--- src/rtl/sao_pkg.sv ---
// Shared constants, FSM state type and rate helper for the SAO offset
// rate-distortion search.
package sao_pkg;

    localparam int N_CATEGORY     = 4;
    localparam int SAO_MAX_OFFSET = 7;
    localparam int COST_W         = 20;

    typedef enum logic [1:0] {
        ST_IDLE = 2'd0,
        ST_EVAL = 2'd1,
        ST_DONE = 2'd2
    } sao_state_e;

    // Offset rate: magnitude plus one, except the top magnitude which needs no terminator.
    function automatic logic [3:0] sao_rate(input logic [2:0] mag);
        logic [3:0] rate;
        if (mag == 3'(SAO_MAX_OFFSET)) begin
            rate = 4'(SAO_MAX_OFFSET);
        end else begin
            rate = {1'b0, mag} + 4'd1;
        end
        return rate;
    endfunction

endpackage

--- src/rtl/sao_cost_calc.sv ---
// Combinational cost of one offset candidate:
// num*m*m - 2*s*sum*m + lambda*rate(m), evaluated exactly in cost_bit signed.
module sao_cost_calc
    import sao_pkg::*;
#(
    parameter int num_w      = 10,
    parameter int sum_w      = 14,
    parameter int lambda_bit = 8,
    parameter int cost_bit   = COST_W
) (
    input  logic [num_w-1:0]           num,
    input  logic signed [sum_w-1:0]    sum,
    input  logic [2:0]                 mag,
    input  logic                       neg,
    input  logic [lambda_bit-1:0]      lambda,
    output logic signed [cost_bit-1:0] cost
);

    logic signed [cost_bit-1:0] num_s;
    logic signed [cost_bit-1:0] sum_s;
    logic signed [cost_bit-1:0] mag_s;
    logic signed [cost_bit-1:0] lam_s;
    logic signed [cost_bit-1:0] rate_s;
    logic signed [cost_bit-1:0] dist_s;
    logic signed [cost_bit-1:0] cross_s;

    // Widen every operand first so all products are formed at full cost width.
    always_comb begin
        num_s   = cost_bit'(num);
        sum_s   = cost_bit'(sum);
        mag_s   = cost_bit'(mag);
        lam_s   = cost_bit'(lambda);
        rate_s  = cost_bit'(sao_rate(mag));
        dist_s  = num_s * mag_s * mag_s;
        cross_s = (sum_s * mag_s) <<< 1;
        if (neg) begin
            cost = dist_s + cross_s + lam_s * rate_s;
        end else begin
            cost = dist_s - cross_s + lam_s * rate_s;
        end
    end

endmodule

--- src/rtl/sao_offset_rdo.sv ---
// SAO edge-offset RDO: sweeps magnitudes 7..0 for each category, one
// candidate per cycle, and reports the cheapest signed offset per category.
module sao_offset_rdo
    import sao_pkg::*;
#(
    parameter int diff_clip_bit    = 4,
    parameter int num_pix_CTU_log2 = 5,
    parameter int num_accu_len     = num_pix_CTU_log2 * 2 - 1,
    parameter int n_category       = N_CATEGORY,
    parameter int lambda_bit       = 8,
    parameter int cost_bit         = COST_W
) (
    input  logic                                         clk,
    input  logic                                         arst_n,
    input  logic                                         start_i,
    input  logic signed [num_accu_len+diff_clip_bit:0]   sum_i [0:n_category-1],
    input  logic [num_accu_len:0]                        num_i [0:n_category-1],
    input  logic [lambda_bit-1:0]                        lambda_i,
    output logic                                         busy_o,
    output logic                                         done_o,
    output logic signed [3:0]                            offset_o [0:n_category-1],
    output logic signed [cost_bit+1:0]                   cost_o
);

    localparam int SUM_W = num_accu_len + diff_clip_bit + 1;
    localparam int NUM_W = num_accu_len + 1;
    localparam int CAT_W = $clog2(n_category);
    localparam int CNT_W = CAT_W + 3;
    localparam int TOT_W = cost_bit + 2;

    sao_state_e                 state_r;
    sao_state_e                 state_nxt_s;
    logic [CNT_W-1:0]           cnt_r;
    logic signed [SUM_W-1:0]    sum_r [0:n_category-1];
    logic [NUM_W-1:0]           num_r [0:n_category-1];
    logic [lambda_bit-1:0]      lambda_r;
    logic signed [cost_bit-1:0] best_cost_r;
    logic [2:0]                 best_mag_r;
    logic signed [3:0]          off_acc_r [0:n_category-1];
    logic signed [TOT_W-1:0]    total_r;

    logic [CAT_W-1:0]           cat_s;
    logic [2:0]                 mag_s;
    logic                       neg_s;
    logic                       cat_end_s;
    logic                       last_s;
    logic signed [cost_bit-1:0] cost_s;
    logic                       take_s;
    logic signed [cost_bit-1:0] chosen_cost_s;
    logic [2:0]                 chosen_mag_s;
    logic signed [3:0]          off_s;
    logic signed [TOT_W-1:0]    contrib_s;
    logic                       load_s;
    logic                       eval_s;
    logic                       busy_nxt_s;
    logic                       done_nxt_s;

    // Counter decode: upper bits pick the category, low three bits walk magnitude downward.
    always_comb begin
        cat_s     = cnt_r[CNT_W-1:3];
        mag_s     = 3'(SAO_MAX_OFFSET) - cnt_r[2:0];
        neg_s     = (cat_s >= CAT_W'(n_category / 2));
        cat_end_s = (cnt_r[2:0] == 3'd7);
        last_s    = (cnt_r == {CNT_W{1'b1}});
    end

    sao_cost_calc #(
        .num_w      (NUM_W),
        .sum_w      (SUM_W),
        .lambda_bit (lambda_bit),
        .cost_bit   (cost_bit)
    ) u_cost (
        .num    (num_r[cat_s]),
        .sum    (sum_r[cat_s]),
        .mag    (mag_s),
        .neg    (neg_s),
        .lambda (lambda_r),
        .cost   (cost_s)
    );

    // Running minimum; "<=" lets a later (smaller) magnitude win ties.
    always_comb begin
        take_s = (mag_s == 3'(SAO_MAX_OFFSET)) || (cost_s <= best_cost_r);
        if (take_s) begin
            chosen_cost_s = cost_s;
            chosen_mag_s  = mag_s;
        end else begin
            chosen_cost_s = best_cost_r;
            chosen_mag_s  = best_mag_r;
        end
        if (num_r[cat_s] == {NUM_W{1'b0}}) begin
            off_s     = 4'sd0;
            contrib_s = {TOT_W{1'b0}};
        end else if (neg_s) begin
            off_s     = 4'sd0 - $signed({1'b0, chosen_mag_s});
            contrib_s = TOT_W'(chosen_cost_s);
        end else begin
            off_s     = $signed({1'b0, chosen_mag_s});
            contrib_s = TOT_W'(chosen_cost_s);
        end
    end

    // FSM state register.
    always_ff @(posedge clk or negedge arst_n) begin
        if (!arst_n) begin
            state_r <= ST_IDLE;
        end else begin
            state_r <= state_nxt_s;
        end
    end

    // FSM next-state logic.
    always_comb begin
        state_nxt_s = state_r;
        case (state_r)
            ST_IDLE: begin
                if (start_i) begin
                    state_nxt_s = ST_EVAL;
                end else begin
                    state_nxt_s = ST_IDLE;
                end
            end
            ST_EVAL: begin
                if (last_s) begin
                    state_nxt_s = ST_DONE;
                end else begin
                    state_nxt_s = ST_EVAL;
                end
            end
            ST_DONE: state_nxt_s = ST_IDLE;
            default: state_nxt_s = ST_IDLE;
        endcase
    end

    // FSM output decode; busy/done are registered from the next state.
    always_comb begin
        load_s     = 1'b0;
        eval_s     = 1'b0;
        busy_nxt_s = (state_nxt_s != ST_IDLE);
        done_nxt_s = (state_nxt_s == ST_DONE);
        case (state_r)
            ST_IDLE: load_s = start_i;
            ST_EVAL: eval_s = 1'b1;
            ST_DONE: load_s = 1'b0;
            default: load_s = 1'b0;
        endcase
    end

    // Input latch, candidate counter and per-category accumulation.
    always_ff @(posedge clk or negedge arst_n) begin
        if (!arst_n) begin
            cnt_r       <= {CNT_W{1'b0}};
            lambda_r    <= {lambda_bit{1'b0}};
            best_cost_r <= {cost_bit{1'b0}};
            best_mag_r  <= 3'd0;
            total_r     <= {TOT_W{1'b0}};
            for (int i = 0; i < n_category; i++) begin
                sum_r[i]     <= {SUM_W{1'b0}};
                num_r[i]     <= {NUM_W{1'b0}};
                off_acc_r[i] <= 4'sd0;
            end
        end else if (load_s) begin
            cnt_r    <= {CNT_W{1'b0}};
            lambda_r <= lambda_i;
            total_r  <= {TOT_W{1'b0}};
            for (int i = 0; i < n_category; i++) begin
                sum_r[i]     <= sum_i[i];
                num_r[i]     <= num_i[i];
                off_acc_r[i] <= 4'sd0;
            end
        end else if (eval_s) begin
            cnt_r       <= cnt_r + CNT_W'(1);
            best_cost_r <= chosen_cost_s;
            best_mag_r  <= chosen_mag_s;
            if (cat_end_s) begin
                off_acc_r[cat_s] <= off_s;
                total_r          <= total_r + contrib_s;
            end
        end
    end

    // Registered outputs; results are published together with done_o.
    always_ff @(posedge clk or negedge arst_n) begin
        if (!arst_n) begin
            busy_o <= 1'b0;
            done_o <= 1'b0;
            cost_o <= {TOT_W{1'b0}};
            for (int i = 0; i < n_category; i++) begin
                offset_o[i] <= 4'sd0;
            end
        end else begin
            busy_o <= busy_nxt_s;
            done_o <= done_nxt_s;
            if (eval_s && last_s) begin
                cost_o <= total_r + contrib_s;
                for (int i = 0; i < n_category; i++) begin
                    if (CAT_W'(i) == cat_s) begin
                        offset_o[i] <= off_s;
                    end else begin
                        offset_o[i] <= off_acc_r[i];
                    end
                end
            end
        end
    end

endmodule

--- config.mk ---
export PLATFORM = asap7
export DESIGN_NAME = sao_offset_rdo
export DESIGN_NICKNAME = d
export VERILOG_FILES = /design/src/rtl/sao_pkg.sv /design/src/rtl/sao_cost_calc.sv /design/src/rtl/sao_offset_rdo.sv
export SDC_FILE = /design/constraint.sdc
export NUM_CORES = 1
export LEC_CHECK = 0
export ABC_AREA = 1
export BUFFER_PORTS_ARGS = -buffer_cell BUFx2_ASAP7_75t_R
export CAP_MARGIN = 20
export CORE_MARGIN = 2
export CORE_UTILIZATION = 45
export CORNER = WC
export CTS_CLUSTER_DIAMETER = 5
export DETAILED_ROUTE_END_ITERATION = 10
export PLACE_DENSITY = 0.67
export SYNTH_ARGS = -nofsm -noshare
export SYNTH_HDL_FRONTEND = slang
export SYNTH_SLANG_ARGS = --single-unit
--- constraint.sdc ---
# times in ps, capacitances in fF
create_clock -name clk -period 5270 [get_ports clk]
set_input_delay 263.5 -clock clk [delete_from_list [all_inputs] [get_ports clk]]
set_output_delay 263.5 -clock clk [all_outputs]
set_load 3 [all_outputs]
==> impl_metrics.env <==
export IMPL_grt_usage=0.0857
export IMPL_core_area_um2=639
export IMPL_h_tree_depth=1
export IMPL_gp_congestion=0.591
export IMPL_start_util=0.460
export IMPL_min_period_over_period=0.567
export IMPL_cp_slowest_cell="FAx1"
export IMPL_rr_startpoint="cnt_r[4]$_DFFE_PN0P_"
export IMPL_hold_class="flip-flop to flip-flop"
export IMPL_drt_pass1_iterations=6
export IMPL_fmax_mhz=335
export IMPL_clock_sinks=205
export IMPL_critPathTopFamily="adder cells"
export IMPL_setup_tns_ps=0
export IMPL_die_h_um=29.5
export IMPL_n_antenna_cell=0
export IMPL_cts_buffers_inserted=31
export IMPL_drc=0
export IMPL_overflow=0
export IMPL_cp_common_cell="INVx1"
export IMPL_io_pins=147
export IMPL_final_setup_skew_ps=20.7
export IMPL_max_stage_delay_ps=221
export IMPL_avgSynthCellArea_um2=0.121
export IMPL_synth_cell_types=43
export IMPL_drive_above_1_share=0.215
export IMPL_cts_tree="done"
export IMPL_maxCapViolations=0
export IMPL_fillers=3433
export IMPL_cp_data_required_time_ps=5376
export IMPL_yosys_top_cells_area="DFFASRHQNx1 (26%), NOR2x1 (11%), AOI21x1 (7.8%)"
export IMPL_slew_violations=0
export IMPL_hp_start="best_mag_r[0]$_DFFE_PN0P_"
export IMPL_slew_headroom=0.101
export IMPL_io_buffers=146
export IMPL_path_max_fanout=31
export IMPL_drt_wl_total_um=6220
export IMPL_nets=2906
export IMPL_clock_latency_ps=152
export IMPL_fp_dieW_um=29.5
export IMPL_initialDrtViolationCount=415
export IMPL_synthCells=2421
export IMPL_grt_pass1_vias=19400
export IMPL_grt_max_degree=103
export IMPL_syn2layout_area_growth_pct=11.5
export IMPL_grt_first_pass_wirelength_um=9960
export IMPL_worstSetupStartpoint="cnt_r[4]$_DFFE_PN0P_"
export IMPL_path_clk_slew_ps=18
export IMPL_final_setup_viol_count=0
export IMPL_vias=20700
export IMPL_period_needed_ps=2989
export IMPL_yosys_area_top_type_share=0.265
export IMPL_cts_setup_buffers=0
export IMPL_cts_root_buf="BUFx8"
export IMPL_wl_per_cell_um=2.08
export IMPL_synth_flop_cell="DFFASRHQNx1"
export IMPL_postCtsHoldBufs=0
export IMPL_outcome="finished, final reports clean"
export IMPL_syn_area_um2=294
export IMPL_m3_length_um=3100
export IMPL_rsz0062_at_grt="no"
export IMPL_cp_num_buf_inv=12
export IMPL_ys_warn_count=1
export IMPL_yosysSeqAreaShare=0.265
export IMPL_dp_hpwl_um=5100
export IMPL_rows=93
export IMPL_tightest_slew_ps=288
export IMPL_cts_resized=0
export IMPL_ys_ff_latch=205
export IMPL_drtAntennaViolNets=0
export IMPL_synthArstFlopShare=1.00
export IMPL_finalHoldViolCount=0
export IMPL_synth_top_area_cell="DFFASRHQNx1"
export IMPL_vias_per_cell=6.94
export IMPL_crit_type="flip-flop to flip-flop"
export IMPL_m4_length_um=622
export IMPL_wl_m2_um=2350
export IMPL_cts_buffer_depth=3
export IMPL_cp_arrival_ps=3095
export IMPL_mostFrequentLayoutCells="NOR2x1 (375), INVx1 (362), AO21x1 (211)"
export IMPL_die_area_um2=873
export IMPL_start_kind="flip-flop"
export IMPL_endpoint_kind="flip-flop"
export IMPL_final_common_cell="NOR2x1"
==> area by class of cell <==
| type | instances | area, um^2 | share of cell area |
|---|---|---|---|
| tie | 205 | 8.97 | 0.0274 |
| clock inverter | 17 | 2.06 | 0.00628 |
| sequential | 205 | 77.7 | 0.238 |
| timing repair buffer | 167 | 12.6 | 0.0384 |
| multi-input combinational | 1738 | 191 | 0.585 |
| inverter | 382 | 17.1 | 0.0521 |
| tap | 233 | 6.79 | 0.0208 |
| clock buffer | 39 | 10.7 | 0.0328 |
==> per-stage QoR <==
stage	setup slack, ps	hold slack (ps)	utilization	instance area (um^2)	instances
finish	2281	82.2	0.512	327	2986
global route	2143	83.8	0.512	327	2986
CTS	2284	83.0	0.512	327	2986
detailed placement	2300	83.0	0.492	314	2930
global placement	2360	82.2	0.492	314	2930
floorplan	2807	78.8	-	302	2625
==> metal layers <==
metal	GRT usage	up-vias	share of wire
M1	-	8004	-
M2	0.200	11600	0.38
M3	0.177	980	0.50
M4	0.0255	136	0.10
M5	0.0136	0	0.025
M6	0	0	0
M7	0	-	0
==> registers in the layout, indices dropped and copies added (netlist names) <==
signal / cells
sum_r: 56
num_r: 40
cost_o: 22
total_r: 22
best_cost_r: 20
offset_o: 16
off_acc_r: 10
lambda_r: 8
cnt_r: 5
best_mag_r: 3
busy_o: 1
done_o: 1
state_r: 1
==> final timing paths <==
check,end,slack (ps),depth (start not counted)
setup reg to reg,cost_o[12]$_DFFE_PN0P_,2281,53
max in group asynchronous,lambda_r[7]$_DFFE_PN0P_,4803,3
hold reg to reg,best_mag_r[0]$_DFFE_PN0P_,82,1
min in group asynchronous,offset_o[10]$_DFFE_PN0P_,123,1
hold / removal,best_mag_r[0]$_DFFE_PN0P_,82,1
setup / recovery,cost_o[12]$_DFFE_PN0P_,2281,53
==> synth_stat cells, types with 6 or more instances <==
master	count
NOR2x1	375
INVx1	365
AO21x1	211
DFFASRHQNx1	205
NAND2x1	199
AOI21x1	197
OAI21x1	179
AND2x2	107
XOR2x2	107
BUFx2	84
FAx1	69
OA21x2	46
NAND3x1	27
AND3x1	25
XNOR2x2	25
AO22x1	20
OAI22x1	18
NAND2x2	16
AO32x1	15
MAJx2	14
OR3x1	14
INVx2	13
NOR3x1	11
AO221x1	10
OA22x2	10
NOR2x2	9
OR2x2	8
BUFx3	6
==> cell families after synthesis <==
kind of cell	synth area share
AOI/OAI and AO/OA	0.268
xor gates and xnor gates	0.0745
adders and majority gates	0.0542
buffers and inverters	0.0835
DFF	0.265
other	0.000149
and+or+nand+nor	0.255
Power is left out: the tool's default activity adds up to more than one toggle a clock period on the data nets, which glitch-free logic cannot reach.
